### src/rtl/swa_pkg.sv
// swa_pkg: shared FSM state type, default width and counter sizing helper
// for the serial word assembler.
package swa_pkg;

    localparam int SWA_DEFAULT_WIDTH = 8;

    // IDLE: no bits held; COLLECT: partial word; LAST: one bit short of a word.
    typedef enum logic [1:0] {
        IDLE    = 2'd0,
        COLLECT = 2'd1,
        LAST    = 2'd2
    } swa_state_e;

    // Width of a counter able to hold every value 0..width inclusive.
    function automatic int swa_count_width(input int width);
        return $clog2(width + 1);
    endfunction

endpackage

### src/rtl/swa_out_reg.sv
// swa_out_reg: output holding register with valid/ready handshake for the
// serial word assembler. A completed word loads here and stays put until the
// consumer takes it.
// Optional feature: define SERIAL_WORD_ASSEMBLER_WORD_COUNT_EN to add a 16-bit
// wrapping count of transferred words.
module swa_out_reg import swa_pkg::*; #(
    parameter int DATA_WIDTH = SWA_DEFAULT_WIDTH
) (
    input  logic                  clk,
    input  logic                  rst,
    input  logic                  load,
    input  logic [DATA_WIDTH-1:0] load_data,
    input  logic                  word_ready,
    output logic [DATA_WIDTH-1:0] word_out,
    output logic                  word_valid
`ifdef SERIAL_WORD_ASSEMBLER_WORD_COUNT_EN
    ,
    output logic [15:0]           word_count
`endif
);

    logic transfer;

    assign transfer = word_valid && word_ready;

    // Load on completion (keeps valid high even if the old word leaves in the
    // same cycle), otherwise drop valid once the held word is taken.
    always_ff @(posedge clk) begin
        // NOTE: state registers use non-blocking (<=) so every flop samples
        // pre-edge values regardless of statement order.
        if (rst) begin
            word_out   <= '0;
            word_valid <= 1'b0;
        end else if (load) begin
            word_out   <= load_data;
            word_valid <= 1'b1;
        end else if (transfer) begin
            word_valid <= 1'b0;
        end
    end

`ifdef SERIAL_WORD_ASSEMBLER_WORD_COUNT_EN
    // Count transferred words; the 16-bit add wraps 0xFFFF -> 0x0000 on its own.
    always_ff @(posedge clk) begin
        if (rst) begin
            word_count <= '0;
        end else if (transfer) begin
            word_count <= word_count + 16'd1;
        end
    end
`endif

endmodule

### src/rtl/serial_word_assembler.sv
// serial_word_assembler: gathers serial bits into DATA_WIDTH-bit words and
// hands them to a downstream stage through a valid/ready holding register.
// MSB_FIRST selects whether the first received bit lands in the top or the
// bottom bit of the word. frame_start drops any partial word.
// Optional feature: define SERIAL_WORD_ASSEMBLER_WORD_COUNT_EN to add the
// word_count output (16-bit wrapping count of transferred words).
module serial_word_assembler import swa_pkg::*; #(
    parameter int DATA_WIDTH = SWA_DEFAULT_WIDTH,
    parameter int MSB_FIRST  = 1
) (
    input  logic                              clk,
    input  logic                              rst,
    input  logic                              frame_start,
    input  logic                              bit_in,
    input  logic                              bit_valid,
    output logic                              bit_ready,
    output logic [DATA_WIDTH-1:0]             word_out,
    output logic                              word_valid,
    input  logic                              word_ready,
    output logic [$clog2(DATA_WIDTH+1)-1:0]   bit_count
`ifdef SERIAL_WORD_ASSEMBLER_WORD_COUNT_EN
    ,
    output logic [15:0]                       word_count
`endif
);

    localparam int            CW         = swa_count_width(DATA_WIDTH);
    localparam logic [CW-1:0] LAST_COUNT = CW'(DATA_WIDTH - 1);

    swa_state_e            state_q;
    swa_state_e            state_d;
    swa_state_e            base_state;
    logic [CW-1:0]         base_count;
    logic [CW-1:0]         count_d;
    logic [DATA_WIDTH-1:0] shreg;
    logic [DATA_WIDTH-1:0] base_shreg;
    logic [DATA_WIDTH-1:0] shifted;
    logic [DATA_WIDTH-1:0] shreg_d;
    logic                  accept;
    logic                  complete;

    // Only the final bit of a word can be refused, and only while the previous
    // word is still waiting; a frame restart never completes, so it is never held off.
    assign bit_ready = frame_start || !((state_q == LAST) && word_valid && !word_ready);
    assign accept    = bit_valid && bit_ready;

    // Next state, bit count and shift contents; frame_start rewinds to an
    // empty word before the accepted bit (if any) is applied.
    always_comb begin
        // NOTE: every signal gets a default first so no path leaves it
        // unassigned, which would infer a latch.
        base_state = state_q;
        base_count = bit_count;
        base_shreg = shreg;
        if (frame_start) begin
            base_state = IDLE;
            base_count = '0;
            base_shreg = '0;
        end

        if (MSB_FIRST != 0) begin
            shifted = {base_shreg[DATA_WIDTH-2:0], bit_in};
        end else begin
            shifted = {bit_in, base_shreg[DATA_WIDTH-1:1]};
        end

        state_d  = base_state;
        count_d  = base_count;
        shreg_d  = base_shreg;
        complete = 1'b0;

        if (accept) begin
            shreg_d = shifted;
            if (base_state == LAST) begin
                complete = 1'b1;
                state_d  = IDLE;
                count_d  = '0;
            end else begin
                count_d = base_count + CW'(1);
                state_d = (count_d == LAST_COUNT) ? LAST : COLLECT;
            end
        end
    end

    // State register, bit counter and shift register.
    always_ff @(posedge clk) begin
        if (rst) begin
            state_q   <= IDLE;
            bit_count <= '0;
            shreg     <= '0;
        end else begin
            state_q   <= state_d;
            bit_count <= count_d;
            shreg     <= shreg_d;
        end
    end

    swa_out_reg #(
        .DATA_WIDTH (DATA_WIDTH)
    ) u_out_reg (
        .clk        (clk),
        .rst        (rst),
        .load       (complete),
        .load_data  (shifted),
        .word_ready (word_ready),
        .word_out   (word_out),
        .word_valid (word_valid)
`ifdef SERIAL_WORD_ASSEMBLER_WORD_COUNT_EN
        ,
        .word_count (word_count)
`endif
    );

endmodule
### config.mk
export PLATFORM = asap7
export DESIGN_NAME = serial_word_assembler
export DESIGN_NICKNAME = d
export VERILOG_FILES = /design/src/rtl/swa_pkg.sv /design/src/rtl/swa_out_reg.sv /design/src/rtl/serial_word_assembler.sv
export SDC_FILE = /design/constraint.sdc
export NUM_CORES = 1
export LEC_CHECK = 0
export BUFFER_PORTS_ARGS = -buffer_cell BUFx2_ASAP7_75t_R
export CAP_MARGIN = 20
export CORE_ASPECT_RATIO = 1.4
export CORE_MARGIN = 1
export CORE_UTILIZATION = 29
export CORNER = TC
export CTS_CLUSTER_SIZE = 30
export DETAILED_ROUTE_END_ITERATION = 10
export GPL_TIMING_DRIVEN = 0
export PLACE_DENSITY = 0.48
export SETUP_SLACK_MARGIN = 50.0
export SLEW_MARGIN = 10
export SYNTH_ARGS = -nofsm -noshare
export SYNTH_HDL_FRONTEND = slang
export SYNTH_SLANG_ARGS = --single-unit
### constraint.sdc
# times in ps, capacitances in fF
create_clock -name clk -period 320 [get_ports clk]
set_input_delay 48 -clock clk [delete_from_list [all_inputs] [get_ports clk]]
set_output_delay 48 -clock clk [all_outputs]
set_load 5 [all_outputs]
### asap7_excerpts/config.mk
# From asap7/config.mk (excerpt)
# A value set with ?= is a default, which the design's own settings replace.
export DONT_USE_CELLS          = *x1p*_ASAP7* *xp*_ASAP7*
export DONT_USE_CELLS          += SDF* ICG*
export IO_PLACER_H             ?= M4
export IO_PLACER_V             ?= M5
export MIN_ROUTING_LAYER       ?= M2
export MIN_CLK_ROUTING_LAYER   ?= M4
export MAX_ROUTING_LAYER       ?= M7
### asap7_excerpts/tech.lef
# From asap7/lef/asap7_tech_1x_201209.lef (excerpt)
LAYER M1
  TYPE ROUTING ;
  DIRECTION VERTICAL ;
  PITCH 0.036 ;
  WIDTH 0.018 ;
END M1
LAYER M2
  TYPE ROUTING ;
  DIRECTION HORIZONTAL ;
  WIDTH 0.018 ;
  PITCH 0.045 0.036 ;
END M2
LAYER M3
  TYPE ROUTING ;
  DIRECTION VERTICAL ;
  PITCH 0.036 ;
  WIDTH 0.018 ;
END M3
LAYER M4
  TYPE ROUTING ;
  DIRECTION HORIZONTAL ;
  PITCH 0.048 ;
  WIDTH 0.024 ;
END M4
LAYER M5
  TYPE ROUTING ;
  DIRECTION VERTICAL ;
  PITCH 0.048 ;
  WIDTH 0.024 ;
END M5
LAYER M6
  TYPE ROUTING ;
  DIRECTION HORIZONTAL ;
  PITCH 0.064 ;
  WIDTH 0.032 ;
END M6
LAYER M7
  TYPE ROUTING ;
  DIRECTION VERTICAL ;
  PITCH 0.064 ;
  WIDTH 0.032 ;
  TYPE ROUTING ;
  DIRECTION VERTICAL ;
END M7
# From asap7/lef/asap7sc7p5t_28_R_1x_220121a.lef (excerpt)
SITE asap7sc7p5t
  CLASS CORE ;
  SIZE 0.054 BY 0.270 ;
END asap7sc7p5t
### asap7_excerpts/setRC.tcl
# From asap7/setRC.tcl (excerpt)
# kohm/um and fF/um, for estimates until the routed wires are extracted.
set_layer_rc -layer M2 -resistance 4.62311E-02 -capacitance 1.84542E-01
set_layer_rc -layer M3 -resistance 3.63251E-02 -capacitance 1.53955E-01
set_layer_rc -layer M4 -resistance 2.03083E-02 -capacitance 1.89434E-01
set_layer_rc -layer M5 -resistance 1.93005E-02 -capacitance 1.71593E-01
set_layer_rc -layer M6 -resistance 1.18619E-02 -capacitance 1.76146E-01
set_layer_rc -layer M7 -resistance 1.25311E-02 -capacitance 1.47030E-01
set_wire_rc -signal -resistance 3.23151E-02 -capacitance 1.73323E-01
set_wire_rc -clock -resistance 5.13971E-02 -capacitance 1.44549E-01
### asap7_excerpts/cells.lib
/* Excerpt of the cell library that the flow read, with its values unchanged. It holds, for a
   selection of cell families, the type with the most total area after synthesis of run 1. Some
   cells of the worst setup path after synthesis of run 1 are included. Delay tables are given for
   some arcs of that path, cut to the rows and columns near its slews and loads. Further tables are
   examples, with their first few index points only. Units and nominal conditions, the same in each
   file, are given once. Other cells, attributes and tables are omitted. */
/* asap7/lib/NLDM/asap7sc7p5t_AO_RVT_TT_nldm_211120.lib.gz */
library (asap7sc7p5t_AO_RVT_TT_nldm_211120) {
  delay_model : table_lookup;
  capacitive_load_unit (1,ff);
  leakage_power_unit : "1pW";
  time_unit : "1ps";
  voltage_unit : "1V";
  nom_temperature : 25;
  nom_voltage : 0.7;
  operating_conditions (PVT_0P7V_25C) {
    process : 1;
    temperature : 25;
    voltage : 0.7;
  }
  lu_table_template (delay_template_7x7_x1) {
    variable_1 : input_net_transition;
    variable_2 : total_output_net_capacitance;
  }
  cell (AOI21x1_ASAP7_75t_R) {
    area : 0.11664;
    pin (Y) {
      direction : output;
      function : "(!A1 * !B) + (!A2 * !B)";
      max_capacitance : 23.04;
      timing () {
        related_pin : "A2";
        timing_sense : negative_unate;
        timing_type : combinational;
        cell_rise (delay_template_7x7_x1) {
          index_1 ("10, 20, 40");
          index_2 ("0.36, 0.72");
          values ( \
            "10.205, 11.6247", \
            "12.4691, 14.1163", \
            "15.6743, 17.6764" \
          );
        }
      }
    }
    pin (A1) {
      direction : input;
      capacitance : 1.11252;
      rise_capacitance : 1.09883;
      fall_capacitance : 1.11252;
    }
    pin (A2) {
      direction : input;
      capacitance : 0.963289;
      rise_capacitance : 0.963289;
      fall_capacitance : 0.962465;
    }
    pin (B) {
      direction : input;
      capacitance : 1.13437;
      rise_capacitance : 1.13437;
      fall_capacitance : 1.1324;
    }
  }
}
/* asap7/lib/NLDM/asap7sc7p5t_INVBUF_RVT_TT_nldm_220122.lib.gz */
library (asap7sc7p5t_INVBUF_RVT_TT_nldm_211120) {
  lu_table_template (delay_template_7x7_x1) {
    variable_1 : input_net_transition;
    variable_2 : total_output_net_capacitance;
  }
  cell (BUFx6f_ASAP7_75t_R) {
    area : 0.1458;
    pin (Y) {
      direction : output;
      function : "A";
      max_capacitance : 184.32;
      timing () {
        related_pin : "A";
        timing_sense : positive_unate;
        timing_type : combinational;
        cell_fall (delay_template_7x7_x1) {
          index_1 ("10, 20");
          index_2 ("2.88, 5.76, 11.52");
          values ( \
            "17.6858, 19.9362, 23.7036", \
            "21.2604, 23.4789, 27.2467" \
          );
        }
      }
    }
    pin (A) {
      direction : input;
      capacitance : 1.20287;
      rise_capacitance : 1.20169;
      fall_capacitance : 1.20287;
    }
  }
  cell (INVx1_ASAP7_75t_R) {
    area : 0.04374;
    leakage_power () {
      value : 51.1588;
    }
    pin (Y) {
      direction : output;
      function : "!A";
      max_capacitance : 46.08;
    }
    pin (A) {
      direction : input;
      capacitance : 0.619928;
      rise_capacitance : 0.619928;
      fall_capacitance : 0.619647;
    }
  }
}
/* asap7/lib/NLDM/asap7sc7p5t_OA_RVT_TT_nldm_211120.lib.gz */
library (asap7sc7p5t_OA_RVT_TT_nldm_211120) {
  cell (OA211x2_ASAP7_75t_R) {
    area : 0.11664;
    leakage_power () {
      value : 158.446;
    }
    pin (Y) {
      direction : output;
      function : "(A1 * B * C) + (A2 * B * C)";
      max_capacitance : 92.16;
    }
    pin (A1) {
      direction : input;
      capacitance : 0.488092;
      rise_capacitance : 0.483123;
      fall_capacitance : 0.488092;
    }
    pin (A2) {
      direction : input;
      capacitance : 0.516908;
      rise_capacitance : 0.516651;
      fall_capacitance : 0.516908;
    }
    pin (B) {
      direction : input;
      capacitance : 0.393812;
      rise_capacitance : 0.393812;
      fall_capacitance : 0.387549;
    }
    pin (C) {
      direction : input;
      capacitance : 0.404454;
      rise_capacitance : 0.404454;
      fall_capacitance : 0.395856;
    }
  }
}
/* asap7/lib/NLDM/asap7sc7p5t_SEQ_RVT_TT_nldm_220123.lib */
library (asap7sc7p5t_SEQ_RVT_TT_nldm_220123) {
  lu_table_template (delay_template_7x7) {
    variable_1 : input_net_transition;
    variable_2 : total_output_net_capacitance;
  }
  power_lut_template (passive_power_template_7x1) {
    variable_1 : input_transition_time;
  }
  cell (DFFHQNx1_ASAP7_75t_R) {
    area : 0.2916;
    leakage_power () {
      value : 229.737;
    }
    pin (QN) {
      direction : output;
      function : "IQN";
      max_capacitance : 46.08;
      timing () {
        related_pin : "CLK";
        timing_sense : non_unate;
        timing_type : rising_edge;
        cell_fall (delay_template_7x7) {
          index_1 ("5, 10, 20");
          index_2 ("1.44, 2.88");
          values ( \
            "50.6291, 58.9449", \
            "52.3665, 60.6831", \
            "55.6394, 63.9543" \
          );
        }
      }
    }
    pin (CLK) {
      direction : input;
      capacitance : 0.474736;
      rise_capacitance : 0.474467;
      fall_capacitance : 0.474736;
      internal_power () {
        when : "(!D * !QN)";
        fall_power (passive_power_template_7x1) {
          index_1 ("5, 10");
          values ( \
            "0.573837, 0.570405" \
          );
        }
      }
    }
    pin (D) {
      direction : input;
      capacitance : 0.558822;
      rise_capacitance : 0.558822;
      fall_capacitance : 0.555706;
    }
    ff (IQN,IQNN) {
      clocked_on : "CLK";
      next_state : "!D";
    }
  }
}
/* asap7/lib/NLDM/asap7sc7p5t_SIMPLE_RVT_TT_nldm_211120.lib.gz */
library (asap7sc7p5t_SIMPLE_RVT_TT_nldm_211120) {
  lu_table_template (delay_template_7x7_x1) {
    variable_1 : input_net_transition;
    variable_2 : total_output_net_capacitance;
  }
  cell (NAND2x1_ASAP7_75t_R) {
    area : 0.08748;
    leakage_power () {
      value : 91.2355;
    }
    pin (Y) {
      direction : output;
      function : "(!A) + (!B)";
      max_capacitance : 46.08;
    }
    pin (A) {
      direction : input;
      capacitance : 0.990183;
      rise_capacitance : 0.990183;
      fall_capacitance : 0.953971;
    }
    pin (B) {
      direction : input;
      capacitance : 0.990331;
      rise_capacitance : 0.988843;
      fall_capacitance : 0.990331;
    }
  }
  cell (OR3x1_ASAP7_75t_R) {
    area : 0.08748;
    pin (Y) {
      direction : output;
      function : "(A) + (B) + (C)";
      max_capacitance : 46.08;
      timing () {
        related_pin : "C";
        timing_sense : positive_unate;
        timing_type : combinational;
        cell_fall (delay_template_7x7_x1) {
          index_1 ("5, 10, 20");
          index_2 ("0.72, 1.44");
          values ( \
            "27.9606, 31.5357", \
            "29.074, 32.6708", \
            "31.1625, 34.7543" \
          );
        }
      }
    }
    pin (A) {
      direction : input;
      capacitance : 0.591509;
      rise_capacitance : 0.591509;
      fall_capacitance : 0.589412;
    }
    pin (B) {
      direction : input;
      capacitance : 0.553062;
      rise_capacitance : 0.541743;
      fall_capacitance : 0.553062;
    }
    pin (C) {
      direction : input;
      capacitance : 0.553348;
      rise_capacitance : 0.540973;
      fall_capacitance : 0.553348;
    }
  }
}
# After elaboration in Yosys (flattened, before gate mapping)
# Index checks and enable logic that the tools add are counted.
# W data, S select, Z words.
[word_totals]
regBits = 22
input_bits = 6
out_inout_bits = 14
elab_cells = 30
[classes]
addsub = 1
eq_ne = 3
mux = 13
n_reduce_logical = 8
[ops]
columns = ["operator", "n"]
rows = [
  ["$mux W7", 2],
  ["$mux W4", 3],
  ["$mux W2", 4],
  ["$add A4 B1 Y4 const B", 1],
  ["$eq A2 B2 Y1 const B", 2],
  ["$eq A4 B3 Y1 const B", 1],
  ["$logic_and A1 B1 Y1", 4],
  ["$mux W1", 4],
  ["$logic_not A1 Y1", 2],
  ["$reduce_bool A2 Y1", 1],
  ["$logic_or A1 B1 Y1", 1],
]

# Depth between registers and ports, before layout
# Gate-level depths: netlist of run 1.
[depth]
word_depth = 8
ltp_mapped = 6
depth_no_buf = 4

# Hierarchy
# From an unflattened synthesis of run 1, not the netlist that was laid out.
[hier_totals]
hier_cells = 135
hier_area_um2 = 16.548
[by_module_without_submodules]
columns = ["mod", "n_inst", "cells_each", "area_per_inst_um2", "seq_area_each_um2"]
rows = [
  ["serial_word_assembler", 1, 89, 10.877, 3.791],
  ["swa_out_reg", 1, 46, 5.672, 2.624],
]

# Worst setup path after synthesis of run 1
# No wires, ideal clock.
[synth_path]
kind = "register to register"
from = "register state_q[1]"
to = "register shreg[0]"
setup_ps = 21.6
arrival_time_ps = 209.9
required_ps = 298.4
path_slack_ps = 88.5
path_stages_with_launch = 7
n_path_buf = 2
synth_period_minus_slack_ps = 231.5
cell_sequence = "DFFHQNx1 -> OR4x1 -> OA21x2 -> BUFx6f -> BUFx6f -> OR3x1 -> AOI21x1"
[synth_between]
elab_chain_len = 7
[synth_rtl]
columns = ["element", "line", "source"]
rows = [
  ["start, declared", "serial_word_assembler.sv:30", "swa_state_e state_q;"],
  ["start signal, assigned", "serial_word_assembler.sv:92", "state_q <= state_d;"],
  ["$eq A2 B2 Y1", "serial_word_assembler.sv:44", "assign bit_ready = frame_start || !((state_q == LAST) && word_valid && !word_ready);"],
  ["$logic_and A1 B1 Y1 (2 in series)", "serial_word_assembler.sv:44", ""],
  ["$logic_not A1 Y1", "serial_word_assembler.sv:44", ""],
  ["$logic_or A1 B1 Y1", "serial_word_assembler.sv:44", ""],
  ["$logic_and A1 B1 Y1", "serial_word_assembler.sv:45", "assign accept = bit_valid && bit_ready;"],
  ["$mux W7", "serial_word_assembler.sv:72", "if (accept) begin"],
  ["end signal, assigned", "serial_word_assembler.sv:94", "shreg <= shreg_d;"],
  ["end, declared", "serial_word_assembler.sv:35", "logic [DATA_WIDTH-1:0] shreg;"],
]
# No other way between the ends.
# A chain may end at the register's enable or synchronous reset.

# Worst setup path after layout of run 1
[layout_path]
from = "register u_out_reg.word_valid"
to = "output port bit_ready"
[layout_between]
elab_chain_len = 4
[layout_rtl]
columns = ["element", "line", "source"]
rows = [
  ["start, declared", "swa_out_reg.sv:15", "output logic word_valid"],
  ["start signal, assigned", "swa_out_reg.sv:33", "word_valid <= 1'b0;"],
  ["start signal, assigned", "swa_out_reg.sv:36", "word_valid <= 1'b1;"],
  ["start signal, assigned", "swa_out_reg.sv:38", "word_valid <= 1'b0;"],
  ["$logic_and A1 B1 Y1 (2 in series)", "serial_word_assembler.sv:44", ""],
  ["$logic_not A1 Y1", "serial_word_assembler.sv:44", ""],
  ["$logic_or A1 B1 Y1", "serial_word_assembler.sv:44", ""],
  ["end, declared", "serial_word_assembler.sv:16", "output logic bit_ready,"],
]
# No other way between the ends.

# Use of the excerpt's cells after synthesis of run 1
[synth_cells_by_type]
columns = ["cell", "n", "total_area_um2"]
rows = [
  ["DFFHQNx1", 22, 6.415],
  ["NAND2x1", 17, 1.487],
  ["OA211x2", 10, 1.166],
  ["INVx1", 22, 0.962],
  ["AOI21x1", 8, 0.933],
  ["OR3x1", 10, 0.875],
  ["BUFx6f", 4, 0.583],
  ["types not in the excerpt (15)", 31, 3.106],
  ["total", 124, 15.528],
]

# Slew, load and delay along the worst setup path after synthesis of run 1
# No wires, ideal clock.
[synth_launch]
kind = "register to register"
launch_clk_at_ps = 0.0
[synth_path_arcs]
columns = ["cell", "pins", "edge_in_out", "in_slew_ps", "fanout", "load_fF", "cell_delay_ps", "t_out_ps"]
rows = [
  ["DFFHQNx1", "CLK->QN", "rise->fall", 0.0, 4, 2.61, 55.7, 55.7],
  ["OR4x1", "B->Y", "fall->fall", 33.1, 2, 1.10, 42.7, 98.4],
  ["OA21x2", "A2->Y", "fall->fall", 17.0, 1, 1.20, 26.7, 125.1],
  ["BUFx6f", "A->Y", "fall->fall", 10.6, 7, 6.72, 20.8, 145.9],
  ["BUFx6f", "A->Y", "fall->fall", 12.3, 10, 6.52, 21.3, 167.2],
  ["OR3x1", "C->Y", "fall->fall", 12.1, 1, 0.96, 30.7, 197.9],
  ["AOI21x1", "A2->Y", "fall->rise", 14.1, 1, 0.56, 12.0, 209.9],
]
[synth_capture]
arrival_time_ps = 209.9
required_ps = 298.4
path_slack_ps = 88.5

==> run metrics, run 1 <==
core area 51.53 um2; Combinational Power Share 0.113; CTS max path bufs 2; switching power about 0.000035 W; Setup TNS Final 0 ps; Vias 1085; GRT Overall Usage 0.04383; Clk network pwr share 0.258; Hold/Removal Path Class in2reg; max-cap viol count 0; post-layout min period 265.1 ps; net count after synthesis 130; via count of the first global-routing pass between 1000 and 1500; CP startpoint kind flip-flop; fin area between 15 and 20 um2; Slew headroom 0.8133; Clock Sinks 22; Internal slightly below 0.0001 W; post-route ant nets 0; Std-Cell Rows 31; share of cells above drive strength 1 0.3490; commonest cells after routing, fill and taps aside BUFx2 (23), INVx1 (22), DFFHQNx1 (22); CTS clk-pin slew, worst paths 38 ps; WP data required 272 ps; f_max 3.772 GHz; Synth Warn # 1; residual DRC count 0; number of synthesized register bits 22; IO buf count 19; sequential share of power 0.629; Clock Latency Late Sink approximately 48 ps; Seq/Total Area, Yosys 0.4131; Area after DPL 18.72 um2; CTS buffer count 3; first-pass GRT wire length a little under 500 um; htree depth 1; hold buffers post-CTS 0; post-synthesis cell count 124; I/O pin cnt 20; GRT overflow 0; Final period util 0.8285; reg2reg start u_out_reg.word_valid; Critical Path Fanout Max 3; hold path start bit_in; Die X around 8 um; drt first pass iters 3; Avg WL per Cell 1.332 um; Area Overhead vs Synth 24.60%; Max Slew Vio Count 0; status finished, final reports clean; PD cells approximately 6900 nW/um2; most common cell after layout, fill and taps aside BUFx2; clk root buf BUFx2; Worst VDD drop about 0.0012 V; Starting Density 0.3014; WL final 281 um; Die ar. approximately 87 um2; Layout Nets 157; switching power share of the total 0.2615; syn_area_per_cell 0.1252 um2; Worst Slack Setup Final approximately 55 ps; diodes inserted 0; Distinct cells, synth 22; TritonCTS clock tree built; # setup viols final 0; RSZ-0062 raised after global routing false; Post-Syn Area 15.53 um2; largest net degree at the start of global routing 12; Detail Placement HPWL 210.6 um; pre-CTS WS 70.82 ps; critical path endpoint category output pin; Final Hold Viols 0; Leak 17.45 nW; vias per cell 5.142; Least-Margin Pin Slew 59.74 ps; Initial DRC Count 32; final setup skew about 4.4 ps; CP Data Arrival Time 217 ps; Critical Path Start u_out_reg.word_valid; GPL Wtd Cong between 0.4 and 0.5; Die H 10.66 um; Setup CP Type reg2out
[Yosys cell counts]
cell	n	area, um2
INVx1	22	0.9623
OR5x1	2	0.2333
AOI221x1	1	0.2041
AOI21x1	8	0.9331
OAI21x1	1	0.1166
BUFx6f	4	0.5832
INVx2	1	0.05832
AO21x1	3	0.2624
OR4x1	4	0.4082
BUFx2	3	0.2187
OR3x1	10	0.8748
OA21x2	3	0.3062
AO32x1	1	0.1166
OR2x2	3	0.2624
NAND2x1	17	1.487
AO33x2	1	0.1458
DFFHQNx1	22	6.415
XNOR2x2	1	0.1604
NOR2x1	5	0.4374
AND2x2	1	0.08748
AND3x1	1	0.08748
OA211x2	10	1.166
[through the flow]
stage	instances	util	hold WS (ps)	total power, W
after detailed placement	205	0.3633	65.74	0.0001027
final	211	0.3755	19.25	0.0001332
after global routing	211	0.3755	17.86	0.0001368
after CTS	210	0.3738	19.16	0.0001339
after global placement	205	0.3633	64.62	0.0001026
after floorplan	124	-	57.54	0.00009885
[power by group through the flow]
stage / clock network (W) / registers [W] / logic, W
after floorplan: 0 / 0.0000873 / 0.0000116
after global placement: 0 / 0.0000875 / 0.0000151
after detailed placement: 0 / 0.0000875 / 0.0000152
after CTS: 0.0000349 / 0.0000838 / 0.0000152
after global routing: 0.0000370 / 0.0000839 / 0.0000159
final: 0.0000343 / 0.0000838 / 0.0000151
[worst paths after layout]
| path | slack (ps) | end | cells past startpoint |
|---|---|---|---|
| worst max-delay path | 55 | bit_ready | 4 |
| worst min-delay path | 19 | shreg[0] | 3 |
| worst max register to register | 66 | u_out_reg.word_out[4] | 6 |
| worst min register to register | 65 | u_out_reg.word_out[7] | 2 |
[sequential cells by signal, summed over array words and instances (netlist names)]
register	cells
state_q	2
u_out_reg.word_valid	1
bit_count	4
u_out_reg.word_out	8
shreg	7
[routing by layer]
layer	global-route usage	up-vias	wire, um
M1	-	462	-
M4	0.01517	11	16
M3	0.09606	34	146
M6	0	0	0
M2	0.08486	578	108
M5	0.01683	0	9
M7	0	-	0
[cell families after synthesis]
family	count (synthesis)	synth area share
simple gates	43	0.2498
buf+inv	30	0.1174
flops	22	0.4131
xor+xnor	1	0.01033
compound gates	28	0.2094
[repair_timing]
action | CTS | global route
cloned | 0 | 0
gates resized for setup | 5 | 0
pin swaps | 1 | 1
endpoints found under the setup margin | 1 | 1
setup buffers | 2 | 1
[area by class of cell]
class                           count  area (um2)
Clock buffer                        3      0.2187
Buffer                              7      0.8748
Fill cell                         282       32.18
Sequential cell                    22       6.415
Multi-Input combinational cell     72       7.290
Timing Repair Buffer               22       1.720
Tap cell                           62       1.808
Inverter                           23       1.021
[worst max-delay path: stages (launching register included)]
cell      delay (ps)
DFFHQNx1          64
OR4x1             42
OR2x2             27
BUFx6f            18
BUFx6f            18
Note: power is estimated with default switching activity, not from simulation.
==> inputs of run 2 (changes only) <==
Settings changed: PLACE_DENSITY 0.48 to 0.5.
Clock period 320 ps to 240 ps, I/O delays scaled along.
==> run metrics, run 2 (synthesis gave the netlist of run 1 again) <==
worst r2r dst shreg[0]; largest net degree at the start of global routing 12; critical path endpoint category output pin; Avg WL per Cell 1.298 um; clk root buf BUFx2; Clock Latency Late Sink 48 ps; Die H 10.66 um; Hold/Removal Path Class in2reg; GPL Wtd Cong 0.5146; CP Data Arrival Time 217 ps; number of flip-flops in the largest register 8; R2R Setup Slk -8 ps; hold path start bit_in; Top reg by flops u_out_reg.word_out; Largest regs u_out_reg.word_out (8), shreg (7), bit_count (4); commonest cells after routing, fill and taps aside DFFHQNx1 (22), INVx1 (19), BUFx3 (19); status finished with violations; Vias 1178; Setup CP Type reg2out; Worst Slack Setup Final -13.12 ps; Min-Delay Path Depth 3; diodes inserted 0; M3 Wirelength between 150 and 200 um; f_max just under 4 GHz; htree depth 1; Area Overhead vs Synth 44.97%; GRT Overall Usage 0.04534; share of cells above drive strength 1 0.4880; fin area 22.51 um2; drt first pass iters 3; Least-Margin Pin Slew between 60 and 70 ps; Clock Sinks 22; most common cell after layout, fill and taps aside DFFHQNx1; Slew headroom 0.8116; Final Hold Viols 0; PD cells approximately 8300 nW/um2; residual DRC count 0; reg2reg start state_q[1]; CP startpoint kind flip-flop; Starting Density 0.3014; Std-Cell Rows 31; Area after DPL 18.98 um2; M2 WL 107 um; Leak 24.12 nW; WL final ~300 um; first-pass GRT wire length between 400 and 500 um; core area 51.53 um2; post-layout min period around 250 ps; pre-CTS WS -1.094 ps; Final period util 1.055; failing checks setup timing; GRT overflow 0; max-cap viol count 0; I/O pin cnt 20; Hold EP shreg[0]; # setup viols final 4; Max Slew Vio Count 0; Critical Path Fanout Max 2; RSZ-0062 raised after global routing true; IO buf count 19; Worst VDD drop 0.001714 V; CTS clk-pin slew, worst paths ~38 ps; CTS max path bufs 2; TritonCTS clock tree built; Setup TNS Final -23.29 ps; R2R cell count 7; WP data required 204 ps; CTS buffer count 3; via count of the first global-routing pass between 1000 and 1500; post-route ant nets 0; Die X 8.184 um; vias per cell 5.167; Layout Nets 174; Detail Placement HPWL 213 um; DR WL M4 22 um; Die ar. 87.23 um2; final setup skew 5.001 ps; Initial DRC Count 15; Critical Path Start state_q[1]
run 2: cell count changes in the layout (fill, tap and decap cells not counted), moves of 2 or more:
cell and delta:
BUFx3 +16, BUFx2 -10, BUFx6f +8, NAND2x1 -7
NAND2x2 +7, BUFx12f +3, INVx1 -3, INVx2 +2
run 2: what timing repair did:
item	in CTS	in global routing
hold buffers	0	0
setup endpoints to repair	25	33
gates cloned	0	0
resized for setup	28	17
pin swaps	7	9
setup buffers	15	5
run 2: critical path, stage by stage, from the launching register on:
cell and delay, ps:
DFFHQNx1 63, OR4x1 43, OR2x2 26, BUFx6f 17, BUFx6f 18
run 2: metrics by stage:
stage | util | total power [W] | std cells | hold slack [ps]
floorplan | - | 0.0001325 | 124 | 45.47
global placement | 0.3684 | 0.0001376 | 205 | 65.29
detailed placement | 0.3684 | 0.0001378 | 205 | 66.57
CTS | 0.4157 | 0.0001849 | 223 | 8.166
global route | 0.4369 | 0.0001907 | 228 | 9.152
finish | 0.4369 | 0.0001858 | 228 | 9.949
run 2: how the worst max path moves through the flow:
stage / endpoint / slack [ps] / cells after the start
6_report: bit_ready / -13 / 4
5_1_grt: bit_ready / -19 / 4
4_1_cts: bit_ready / -12 / 4
3_5_place_dp: u_out_reg.word_out[3] / -1 / 6
3_3_place_gp: u_out_reg.word_out[3] / -1 / 6
2_1_floorplan: shreg[0] / 10 / 6
run 2: area by class of cell:
class,count,area [um2]
plain buffers,7,0.9914
repair buffers,39,4.228
flip-flops and latches,22,6.415
well taps,62,1.808
fillers,277,29.01
inverters,23,1.079
clock buffers,3,0.2187
multi-input cells,72,7.771
run 2: power breakdown:
| group | switching (W) | internal [W] |
|---|---|---|
| clock | 0.0000324 | 0.0000131 |
| combinational | 0.0000141 | 0.0000141 |
| sequential | 0.00000236 | 0.000110 |
run 2: metal layers:
| layer | GRT usage | vias to the layer above | share of wire |
|---|---|---|---|
| M7 | 0 | - | 0 |
| M5 | 0.01733 | 0 | 0.027 |
| M2 | 0.08579 | 625 | 0.36 |
| M1 | - | 496 | - |
| M3 | 0.1008 | 47 | 0.53 |
| M6 | 0 | 0 | 0 |
| M4 | 0.01612 | 10 | 0.074 |
==> inputs of run 3 (changes only) <==
Settings changed: PLACE_DENSITY 0.5 to 0.59.
==> run metrics, run 3 (synthesis gave the netlist of run 1 again) <==
Top Family by Delay on Critical Path simple AND/OR/NAND/NOR gates; CTS clk-pin slew, worst paths 36 ps; TritonCTS clock tree built; Top cell by count, worst path BUFx6f; Die X 8.184 um; core area 51.53 um2; Setup CP Type reg2out; Vias 1172; Least-Margin Pin Slew between 50 and 60 ps; uppermost layer routed M5; CP Data Arrival Time 214 ps; drt first pass iters 2; M3 Wirelength 163 um; Clock Sinks 22; Initial DRC Count 12; IO buf count 19; GRT Overall Usage 0.04783; CP startpoint kind flip-flop; max-cap viol count 0; post-layout min period 249.7 ps; GRT overflow 0; DR WL M4 25 um; Std-Cell Rows 31; failing checks setup timing; post-route ant nets 0; Critical Path Fanout Max 2; WL final between 300 and 400 um; Hold/Removal Path Class in2reg; WP data required 204 ps; Min Hold Slack 8.494 ps; Worst Slack Setup Final -9.659 ps; status finished with violations; Worst VDD drop 0.001660 V; Layout Nets between 150 and 200; I/O pin cnt 20; commonest cells after routing, fill and taps aside DFFHQNx1 (22), INVx1 (19), BUFx3 (17); GPL Wtd Cong 0.4986; Clock Latency Late Sink 48 ps; Final Hold Viols 0; Slew headroom 0.8137; Largest regs u_out_reg.word_out (8), shreg (7), bit_count (4); Critical-path top delay cell DFFHQNx1; critical path cell sequence OR4x1 -> OR2x2 -> BUFx6f -> BUFx6f; Top reg by flops u_out_reg.word_out; vias per cell 5.209; Layout Utilization 0.4236; residual DRC count 0; Leak 22.67 nW; Die ar. 87.23 um2; largest net degree at the start of global routing 12; CTS buffer count 3; final setup skew 3.692 ps; share of cells above drive strength 1 0.4724; number of flip-flops in the largest register 8; Max Slew Vio Count 0; diodes inserted 0; RSZ-0062 raised after global routing true; Detail Placement HPWL 212.5 um; critical path endpoint category output pin; # setup viols final 1; CTS max path bufs 2; Total Power 0.0001837 W; htree depth 1; Die H 10.66 um; M2 WL 103 um; f_max 4.005 GHz; slowest stage delay, CP 61 ps; Area Overhead vs Synth 40.56%; PD cells 8419 nW/um2; Final period util 1.040; first-pass GRT wire length 539 um; via count of the first global-routing pass 1222; clk root buf BUFx2; Buf+Inv Stages, Crit Path 2; most common cell after layout, fill and taps aside DFFHQNx1; Avg WL per Cell 1.342 um; Starting Density 0.3014
## run 3: what timing repair did
action / in CTS / in global routing
cloned: 1 / 0
setup buffers: 14 / 2
pin swaps: 9 / 5
hold endpoints to repair: 0 / 0
gates resized for setup: 23 / 10
hold buffers: 0 / 0
endpoints found under the setup margin: 25 / 31
## run 3: metal layers
metal | vias to the layer above | GRT usage
M1 | 490 | -
M2 | 616 | 0.08994
M3 | 55 | 0.1078
M4 | 11 | 0.01754
M5 | 0 | 0.01634
M6 | 0 | 0
M7 | - | 0
## run 3: worst min-delay path, cell delays in order
cell and delay (ps):
BUFx2 16, NAND2x1 12, AOI21x1 10
## run 3: final timing paths
path | startpoint | end | slack (ps) | depth (start not counted)
setup / recovery | state_q[1] | bit_ready | -10 | 4
hold / removal | bit_in | shreg[0] | 8 | 3
setup reg to reg | state_q[1] | state_q[1] | 3 | 7
hold reg to reg | shreg[6] | u_out_reg.word_out[7] | 66 | 2
## run 3: power breakdown
| group | total (W) | switching, W | internal [W] |
|---|---|---|---|
| combinational | 0.0000261 | 0.0000137 | 0.0000124 |
| sequential | 0.000112 | 0.00000241 | 0.000110 |
| clock | 0.0000455 | 0.0000324 | 0.0000131 |
## run 3: layout make-up
cell class                      instances  area, um2
Multi-Input combinational cell         72      7.713
Fill cell                             258      29.70
Sequential cell                        22      6.415
Buffer                                  7     0.9914
Clock buffer                            3     0.2187
Tap cell                               62      1.808
Timing Repair Buffer                   36      3.601
Inverter                               23      1.079
## run 3: per-stage QoR
stage	cell area, um2	setup WS (ps)	std cells	setup TNS [ps]
after floorplan	15.79	9.643	124	0
after detailed placement	18.98	-0.2009	205	-0.2009
after global routing	21.83	-14.63	225	-16.50
final	21.83	-9.659	225	-9.659
after CTS	21.42	-9.087	223	-9.087
after global placement	18.98	0.004871	205	0
